`config.mk`:
```
export PLATFORM = ihp-sg13g2
export DESIGN_NAME = ledcube_i2c_target
export DESIGN_NICKNAME = d
export VERILOG_FILES = /design/src/rtl/ledcube_i2c_pkg.sv /design/src/rtl/ledcube_i2c_sync.sv /design/src/rtl/ledcube_i2c_target.sv
export SDC_FILE = /design/constraint.sdc
export NUM_CORES = 1
export LEC_CHECK = 0
export ABC_AREA = 1
export BUFFER_PORTS_ARGS = -buffer_cell sg13g2_buf_2
export CAP_MARGIN = 20
export CORE_AREA = 22 22 203 295
export CTS_CLUSTER_DIAMETER = 50
export DETAILED_ROUTE_END_ITERATION = 12
export DIE_AREA = 0 0 225 317
export PLACE_DENSITY_LB_ADDON = 0.12
export SLEW_MARGIN = 20
export SYNTH_ARGS = -nofsm -noshare
export SYNTH_HDL_FRONTEND = slang
export SYNTH_SLANG_ARGS = --single-unit
```
`constraint.sdc`:
```
create_clock -name clock -period 6 [get_ports clock]
set_input_delay 0.6 -clock clock [delete_from_list [all_inputs] [get_ports clock]]
set_output_delay 0.6 -clock clock [all_outputs]
set_load 0.02 [all_outputs]
```
`src/rtl/ledcube_i2c_pkg.sv`:
```
// Shared types and constants for the LED-cube I2C register target.
// Read support in the target is enabled by defining LEDCUBE_I2C_TARGET_READ_EN.
package ledcube_i2c_pkg;

   localparam int unsigned I2C_ADDR_W = 7;

   // Open-drain levels as seen on SDA during an acknowledge slot.
   localparam logic SDA_ACK  = 1'b0;
   localparam logic SDA_NACK = 1'b1;

   typedef enum logic [3:0] {
      StIdle,
      StAddr,
      StAddrAck,
      StReg,
      StRegAck,
      StWdata,
      StWdataAck,
      StRdata,
      StRdataAck,
      StIgnore
   } state_e;

endpackage

```
`src/rtl/ledcube_i2c_sync.sv`:
```
// Two-flop synchronizer for SCL/SDA plus edge, START and STOP detection.
// Every event is derived from synchronized samples only.
module ledcube_i2c_sync (
   input  logic clock,
   input  logic reset,
   input  logic scl_i,
   input  logic sda_i,
   output logic sda_o,
   output logic scl_rise_o,
   output logic scl_fall_o,
   output logic start_o,
   output logic stop_o
);

   // [1:0] is the synchronizer chain, [2] holds the previous synchronized value.
   logic [2:0] scl_q;
   logic [2:0] sda_q;

   always_ff @(posedge clock or posedge reset) begin
      if (reset) begin
         scl_q <= '1;
         sda_q <= '1;
      end else begin
         scl_q <= {scl_q[1:0], scl_i};
         sda_q <= {sda_q[1:0], sda_i};
      end
   end

   assign sda_o      = sda_q[1];
   assign scl_rise_o = scl_q[1] & ~scl_q[2];
   assign scl_fall_o = ~scl_q[1] & scl_q[2];
   assign start_o    = scl_q[1] & scl_q[2] & sda_q[2] & ~sda_q[1];
   assign stop_o     = scl_q[1] & scl_q[2] & ~sda_q[2] & sda_q[1];

endmodule

```
`src/rtl/ledcube_i2c_target.sv`:
```
// I2C target exposing a byte-wide register file with an auto-incrementing pointer.
// Define LEDCUBE_I2C_TARGET_READ_EN to generate read-transfer support.
module ledcube_i2c_target
   import ledcube_i2c_pkg::*;
#(
   parameter logic [I2C_ADDR_W-1:0] DEV_ADDR = 7'h20,
   parameter int unsigned           NUM_REGS = 32
) (
   input  logic                        clock,
   input  logic                        reset,
   input  logic                        sda_in,
   input  logic                        scl_in,
   output logic                        sda_out,
   output logic                        wr_valid,
   output logic [$clog2(NUM_REGS)-1:0] wr_addr,
   output logic [7:0]                  wr_data,
   input  logic [$clog2(NUM_REGS)-1:0] reg_rd_addr,
   output logic [7:0]                  reg_rd_data,
   output logic                        busy
);

   localparam int unsigned AW = $clog2(NUM_REGS);

   logic sda_s;
   logic scl_rise;
   logic scl_fall;
   logic start_det;
   logic stop_det;

   ledcube_i2c_sync u_sync (
      .clock      (clock),
      .reset      (reset),
      .scl_i      (scl_in),
      .sda_i      (sda_in),
      .sda_o      (sda_s),
      .scl_rise_o (scl_rise),
      .scl_fall_o (scl_fall),
      .start_o    (start_det),
      .stop_o     (stop_det)
   );

   state_e        state_q;
   logic [3:0]    bit_cnt_q;
   logic [7:0]    rx_q;
   logic [AW-1:0] ptr_q;
   logic [7:0]    regs_q [NUM_REGS];
   logic          sda_out_q;
   logic          wr_valid_q;
   logic [AW-1:0] wr_addr_q;
   logic [7:0]    wr_data_q;
   logic          busy_q;
   logic          addr_hit;
`ifdef LEDCUBE_I2C_TARGET_READ_EN
   logic [7:0]    tx_q;
   logic          rw_q;
   logic          mack_q;
`endif

   assign addr_hit = (rx_q[7:1] == DEV_ADDR);

   always_ff @(posedge clock or posedge reset) begin
      if (reset) begin
         state_q    <= StIdle;
         bit_cnt_q  <= '0;
         rx_q       <= '0;
         ptr_q      <= '0;
         sda_out_q  <= SDA_NACK;
         wr_valid_q <= 1'b0;
         wr_addr_q  <= '0;
         wr_data_q  <= '0;
         busy_q     <= 1'b0;
         for (int i = 0; i < NUM_REGS; i++) regs_q[i] <= '0;
`ifdef LEDCUBE_I2C_TARGET_READ_EN
         tx_q       <= '0;
         rw_q       <= 1'b0;
         mack_q     <= SDA_NACK;
`endif
      end else begin
         wr_valid_q <= 1'b0;
         if (start_det) begin
            state_q   <= StAddr;
            bit_cnt_q <= '0;
            sda_out_q <= SDA_NACK;
            busy_q    <= 1'b0;
         end else if (stop_det) begin
            state_q   <= StIdle;
            sda_out_q <= SDA_NACK;
            busy_q    <= 1'b0;
         end else if (scl_rise) begin
            case (state_q)
               StAddr, StReg, StWdata: begin
                  rx_q      <= {rx_q[6:0], sda_s};
                  bit_cnt_q <= bit_cnt_q + 4'd1;
               end
`ifdef LEDCUBE_I2C_TARGET_READ_EN
               StRdata:    bit_cnt_q <= bit_cnt_q + 4'd1;
               StRdataAck: mack_q    <= sda_s;
`endif
               default: ;
            endcase
         end else if (scl_fall) begin
            // All SDA changes happen here, while SCL is low.
            case (state_q)
               StAddr: begin
                  if (bit_cnt_q == 4'd8) begin
`ifdef LEDCUBE_I2C_TARGET_READ_EN
                     if (addr_hit) begin
                        rw_q <= rx_q[0];
`else
                     if (addr_hit && !rx_q[0]) begin
`endif
                        state_q   <= StAddrAck;
                        sda_out_q <= SDA_ACK;
                        busy_q    <= 1'b1;
                     end else begin
                        state_q <= StIgnore;
                     end
                  end
               end
               StAddrAck: begin
                  bit_cnt_q <= '0;
`ifdef LEDCUBE_I2C_TARGET_READ_EN
                  if (rw_q) begin
                     state_q   <= StRdata;
                     sda_out_q <= regs_q[ptr_q][7];
                     tx_q      <= {regs_q[ptr_q][6:0], 1'b0};
                     ptr_q     <= ptr_q + AW'(1);
                  end else begin
                     state_q   <= StReg;
                     sda_out_q <= SDA_NACK;
                  end
`else
                  state_q   <= StReg;
                  sda_out_q <= SDA_NACK;
`endif
               end
               StReg: begin
                  if (bit_cnt_q == 4'd8) begin
                     ptr_q     <= rx_q[AW-1:0];
                     sda_out_q <= SDA_ACK;
                     state_q   <= StRegAck;
                  end
               end
               StRegAck, StWdataAck: begin
                  bit_cnt_q <= '0;
                  sda_out_q <= SDA_NACK;
                  state_q   <= StWdata;
               end
               StWdata: begin
                  if (bit_cnt_q == 4'd8) begin
                     regs_q[ptr_q] <= rx_q;
                     wr_valid_q    <= 1'b1;
                     wr_addr_q     <= ptr_q;
                     wr_data_q     <= rx_q;
                     ptr_q         <= ptr_q + AW'(1);
                     sda_out_q     <= SDA_ACK;
                     state_q       <= StWdataAck;
                  end
               end
`ifdef LEDCUBE_I2C_TARGET_READ_EN
               StRdata: begin
                  if (bit_cnt_q == 4'd8) begin
                     sda_out_q <= SDA_NACK;
                     state_q   <= StRdataAck;
                  end else begin
                     sda_out_q <= tx_q[7];
                     tx_q      <= {tx_q[6:0], 1'b0};
                  end
               end
               StRdataAck: begin
                  bit_cnt_q <= '0;
                  if (mack_q == SDA_ACK) begin
                     state_q   <= StRdata;
                     sda_out_q <= regs_q[ptr_q][7];
                     tx_q      <= {regs_q[ptr_q][6:0], 1'b0};
                     ptr_q     <= ptr_q + AW'(1);
                  end else begin
                     state_q   <= StIgnore;
                     sda_out_q <= SDA_NACK;
                  end
               end
`endif
               default: ;
            endcase
         end
      end
   end

   assign sda_out     = sda_out_q;
   assign wr_valid    = wr_valid_q;
   assign wr_addr     = wr_addr_q;
   assign wr_data     = wr_data_q;
   assign busy        = busy_q;
   assign reg_rd_data = regs_q[reg_rd_addr];

endmodule

```
Word level (Yosys, flattened, before mapping)
Cells that the tools add are included.
{ "totals": {"out_inout_bits": 24, "ff_bits": 299, "memories": 0, "inputBits": 9, "ram_bits": 0, "latchBits": 0, "rom_bits": 0} }
{ "classes": {"multipliers": 0, "eq_ne": 18, "add_sub_neg": 2, "n_lt_le_gt_ge": 3, "n_reduce_logical": 23, "n_shift": 0, "n_div": 0, "muxes": 45, "bitwise_logic": 16} }
{ "op_table": {"columns": ["op", "count"], "rows": [
  ["bitwise mux 256 bit", 1],
  ["2-to-1 mux 4 bit", 14],
  ["binary-select mux 8 bit (select 5 bit)", 1],
  ["demux 8 bit (select 5 bit)", 1],
  ["2-to-1 mux 8 bit", 3],
  ["2-to-1 mux 1 bit", 20],
  ["case mux 4 bit (5 select lines)", 1],
  ["AND reduction 6 bit", 3],
  ["nonzero test 3 bit", 6],
  ["inequality test 4 bit (second input constant)", 4],
  ["equality test 4 x 3 -> 1 bit (second input constant)", 3],
  [">= comparator 6 bit (second input constant)", 2],
  ["inverter 5 -> 6 bit", 2],
  ["2-to-1 mux 5 bit", 2],
  ["case mux 5 bit (2 select lines)", 1],
  ["equality test 4 x 2 -> 1 bit (second input constant)", 2],
  ["AND reduction 4 bit", 2],
  ["AND 1 bit", 7],
  ["equality test 7 x 6 -> 1 bit (second input constant)", 1],
  ["inverter 1 bit", 7],
  ["AND reduction 7 bit", 1],
  ["nonzero test 7 bit", 1],
  ["< comparator 6 x 1 -> 1 bit (second input constant)", 1],
  ["inequality test 2 bit (second input constant)", 3],
  ["other kinds (14)", 18]
]} }

Longest topological paths before layout
{ "logic_depth": {"depth_word": 9, "depth_mapped": 14, "ltp_nobuf": 9} }

Hierarchy
A second synthesis with hierarchy kept.
{ "hier_totals": {"cells_unflattened": 2115, "area_unflattened_um2": 31305.6} }
{ "by_module_without_submodules": {"columns": ["module", "cells_each", "instances", "area_per_inst_um2", "seq_area_each_um2"], "rows": [
  ["ledcube_i2c_target", 2095, 1, 30899.2, 14353.7],
  ["ledcube_i2c_sync", 20, 1, 406.4, 293.9]
]} }

Least setup slack after synthesis
Ideal clock, no wire load.
{ "synth_timing": {"kind": "input to output", "from": "in reg_rd_addr[2]", "to": "out reg_rd_data[4]", "arrival_time_ps": 1463, "cell_stages": 10, "slack_ps": 3937, "required_time_ps": 5400, "n_path_buf": 3, "cell_sequence": "buf_1 inv_1 buf_2 buf_1 nand3_1 a21oi_1 nand2b_1 nand2_1 nand2_1 nand2_1"} }
{ "synth_via": {"elab_chain_len": 4} }
{ "synth_rtl": {"columns": ["element", "line", "text"], "rows": [
  ["start: declaration", "ledcube_i2c_target.sv:17", "input logic [$clog2(NUM_REGS)-1:0] reg_rd_addr,"],
  ["inverter 5 -> 6 bit (implied by the code)", "ledcube_i2c_target.sv:194", "assign reg_rd_data = regs_q[reg_rd_addr];"],
  ["binary-select mux 8 bit (select 5 bit)", "ledcube_i2c_target.sv:194", null],
  ["2-to-1 mux 8 bit (implied by the code) (2 in series)", "ledcube_i2c_target.sv:194", null],
  ["end: declaration", "ledcube_i2c_target.sv:18", "output logic [7:0] reg_rd_data,"]
]} }
Every way passes these cells. The select of a mux whose other input is x is not followed.

Worst setup path after layout
{ "layout_timing": {"from": "in reg_rd_addr[2]", "to": "out reg_rd_data[5]"} }
Same word-level chain as after synthesis.

==> flow_summary.yaml <==
outcome:
  status: "finished clean"
final_layout:
  drive_gt1_share_pct: 5.31
  nFillCells: 2633
  antennaDiodeCount: 0
  final_core_util_pct: 60.0
  multi_input_area_um2: 10200
  register_area_um2: 14600
  syn_to_final_growth_pct: 9.20
  nets: 1942
  final_cells: 1941
clock_network:
  cts_made_buffers: 49
  cts.sinks: 299
  cts_setup_buffers: 0
  clockBufferDepth: 3
  cts_tree: "done"
  postCtsHoldBufs: 0
  htree_num_levels: 3
  path_clk_slew_ps: 20
  ctsResizeCount: 0
  clk_latency_ps: 310
  cts_root_buffer: "buf_8"
timing:
  finClkSkew_ps: 8.98
  layout_setup_ws_ps: 2920
  clock.fmax_mhz: 324
  worst_pin_slew_ps: 566
  rsz0062_at_grt: "false"
  max-slew-margin-rel_pct: 77.4
  min_period_ps: 3080
  setup_viol: 0
  finalCritPeriodShare_pct: 51.4
  drv_fanout: 0
  tns_ps: 0
  maxSlewViolCount: 0
  hold_violations: 0
global_route:
  grt_max_degree: 9
  grt_pass1_wl_um: 84000
  antenna_found_initial: 0
  grt.total_usage_pct: 10.0
  grt.overflow.total: 0
  grt_pass1_vias: 12100
placed_design:
  gp_congestion: 0.544
  portBuffers: 32
  dp_hpwl_um: 41100
  dpl_worst_slack_ps: 2950
  dp.cells: 1882
power_and_ir_drop:
  pwr-share-seq_pct: 56.6
  comb_power_share_pct: 9.0
  power.density_nw_per_um2: 166
  switching_share_pct: 19.3
  internal_power_w: 0.00395
  pwr-share-clk_pct: 34.4
  total_power_w: 0.00489
  static-leakage-power_nw: 1370
  p_switching_w: 0.000946
  ir_drop_mv: 5.50
synthesis:
  yosysTopAreaCellShare_pct: 54.3
  synth.yosys.warnings: 1
  synth.distinct_cells: 26
  ys_ff_latch: 299
  syn_area_um2: 27000
  synth-seq-area-share_pct: 54.3
  synthTopCellsByCount: "nand2_1, o21ai_1, dfrbpq_1"
  yosys.cell_count.top_type: "nand2_1"
  synth_flop_cell: "dfrbpq_1"
  avgSynthCellArea_um2: 15.3
  syn_nets: 1777
  syn_inst: 1768
  synth_top_area_cell: "dfrbpq_1"
  synthTopCellsByArea: "dfrbpq_1, nand2_1, o21ai_1, nand3_1, nand2b_1"
floorplan:
  num_rows: 72
  start_util_pct: 54.9
  core-area_um2: 49100
  die_h_um: 317
  dieWidth_um: 225
  num_tap_cells: 0
  num_io_pins: 33
  dieArea_um2: 71300
critical_path:
  worstPathMaxFanout: 8
  cpMostUsedCell: "buf_1"
  endpoint_kind: "primary output"
  cp_cell_sequence: "buf_2, buf_1, buf_1, buf_1, buf_1, buf_1, buf_1, nor2_1, nand3b_1, nand3_1, nand3_1, nand2_1, nand2_1, nand2_1, buf_2"
  cp_slowest_stage_delay_ps: 220
  crit_slowest_cell: "buf_1"
  worstPathRequired_ps: 5400
  critPathKind: "in -> out"
  crit_path_start_kind: "input pin"
  cp.arrival_ps: 2480
detailed_routing:
  vias_per_cell: 6.52
  drc_errors: 0
  wl_um: 54200
  dr.pass1.iters: 5
  drt-initial-drc-count: 793
  vias: 12700
  drt-wirelength-per-cell_um: 27.9
  postRouteAntennaNets: 0
job:
  cap_violations: 0
worst_hold_path:
  hold_class: "reg -> reg"
## sequential cells by signal (all words and copies together) (netlist names)
| register | cells |
|---|---|
| regs_q | 256 |
| rx_q | 8 |
| wr_data | 8 |
| ptr_q | 5 |
| wr_addr | 5 |
| bit_cnt_q | 4 |
| state_q | 4 |
| u_sync.scl_q | 3 |
| u_sync.sda_q | 3 |
| busy | 1 |
| sda_out | 1 |
| wr_valid | 1 |
## power groups by stage
stage               logic [W]  registers (W)  clock network, W
floorplan            0.000264        0.00283                 0
global placement     0.000439        0.00279                 0
detailed placement   0.000441        0.00279                 0
CTS                  0.000443        0.00277           0.00169
global route         0.000491        0.00277           0.00177
finish               0.000440        0.00277           0.00168
## cells in the final DEF (no fill, tap or decap)
cell / count
nand2b_1: 75
nand4_1: 3
a21o_1: 2
nand2_1: 527
nor2_1: 52
buf_16: 40
nor2b_1: 3
nor3_2: 1
nand2_2: 3
nand3b_1: 23
nand3_1: 188
dfrbpq_1: 299
o21ai_1: 300
buf_8: 10
nor2_2: 5
inv_4: 5
inv_2: 6
nor3_1: 1
buf_2: 32
nor2b_2: 1
inv_1: 88
buf_1: 233
a21oi_1: 41
and2_1: 2
a22oi_1: 1
## worst max-delay path: cells and delay by family
| family | cells | cell delay, ps |
|---|---|---|
| simple gates | 7 | 580 |
| buf+inv | 8 | 1270 |
## worst paths after layout
kind | slack (ps) | start | cells after the start | end
min reg2reg | 190 | u_sync.scl_q[0]$_DFF_PP1_ | 0 | u_sync.scl_q[1]$_DFF_PP1_
max in group asynchronous | 3760 | reset | 8 | regs_q[38]$_DFFE_PP0P_
min in group asynchronous | 930 | reset | 3 | regs_q[208]$_DFFE_PP0P_
max reg2reg | 4050 | u_sync.scl_q[1]$_DFF_PP1_ | 9 | regs_q[98]$_DFFE_PP0P_
max | 2920 | reg_rd_addr[2] | 15 | reg_rd_data[5]
min | 190 | u_sync.scl_q[0]$_DFF_PP1_ | 0 | u_sync.scl_q[1]$_DFF_PP1_
## cell families (layout without fill, tap and decap cells)
family | count (synthesis) | in the layout | synth area share (%)
flops | 299 | 299 | 54.3
simple gates | 884 | 884 | 26.2
buf+inv | 241 | 414 | 7.87
compound gates | 344 | 344 | 11.6
## metrics by stage
stage / hold WS, ps / area [um2]
after floorplan: 184 / 27000
after global placement: 187 / 27400
after detailed placement: 188 / 27400
after CTS: 197 / 29500
after global routing: 201 / 29500
final: 194 / 29500
## metal layers
| layer | wire length, um | part of all wire (%) | up-vias | global-route usage [%] |
|---|---|---|---|---|
| Metal1 | - | - | 6342 | - |
| Metal2 | 29700 | 55 | 5921 | 27.3 |
| Metal3 | 21400 | 40 | 397 | 13.9 |
| Metal4 | 3090 | 5.7 | 0 | 0.427 |
| Metal5 | 0 | 0 | - | 0 |
## layout make-up
cell class                      count  area share [%]
Clock inverter                      9           0.222
Multi-Input combinational cell   1228            34.7
Clock buffer                       50            6.96
Sequential cell                   299            49.7
Timing Repair Buffer              265            6.72
Inverter                           90            1.74
No activity file was read; power rests on OpenSTA's default activity.
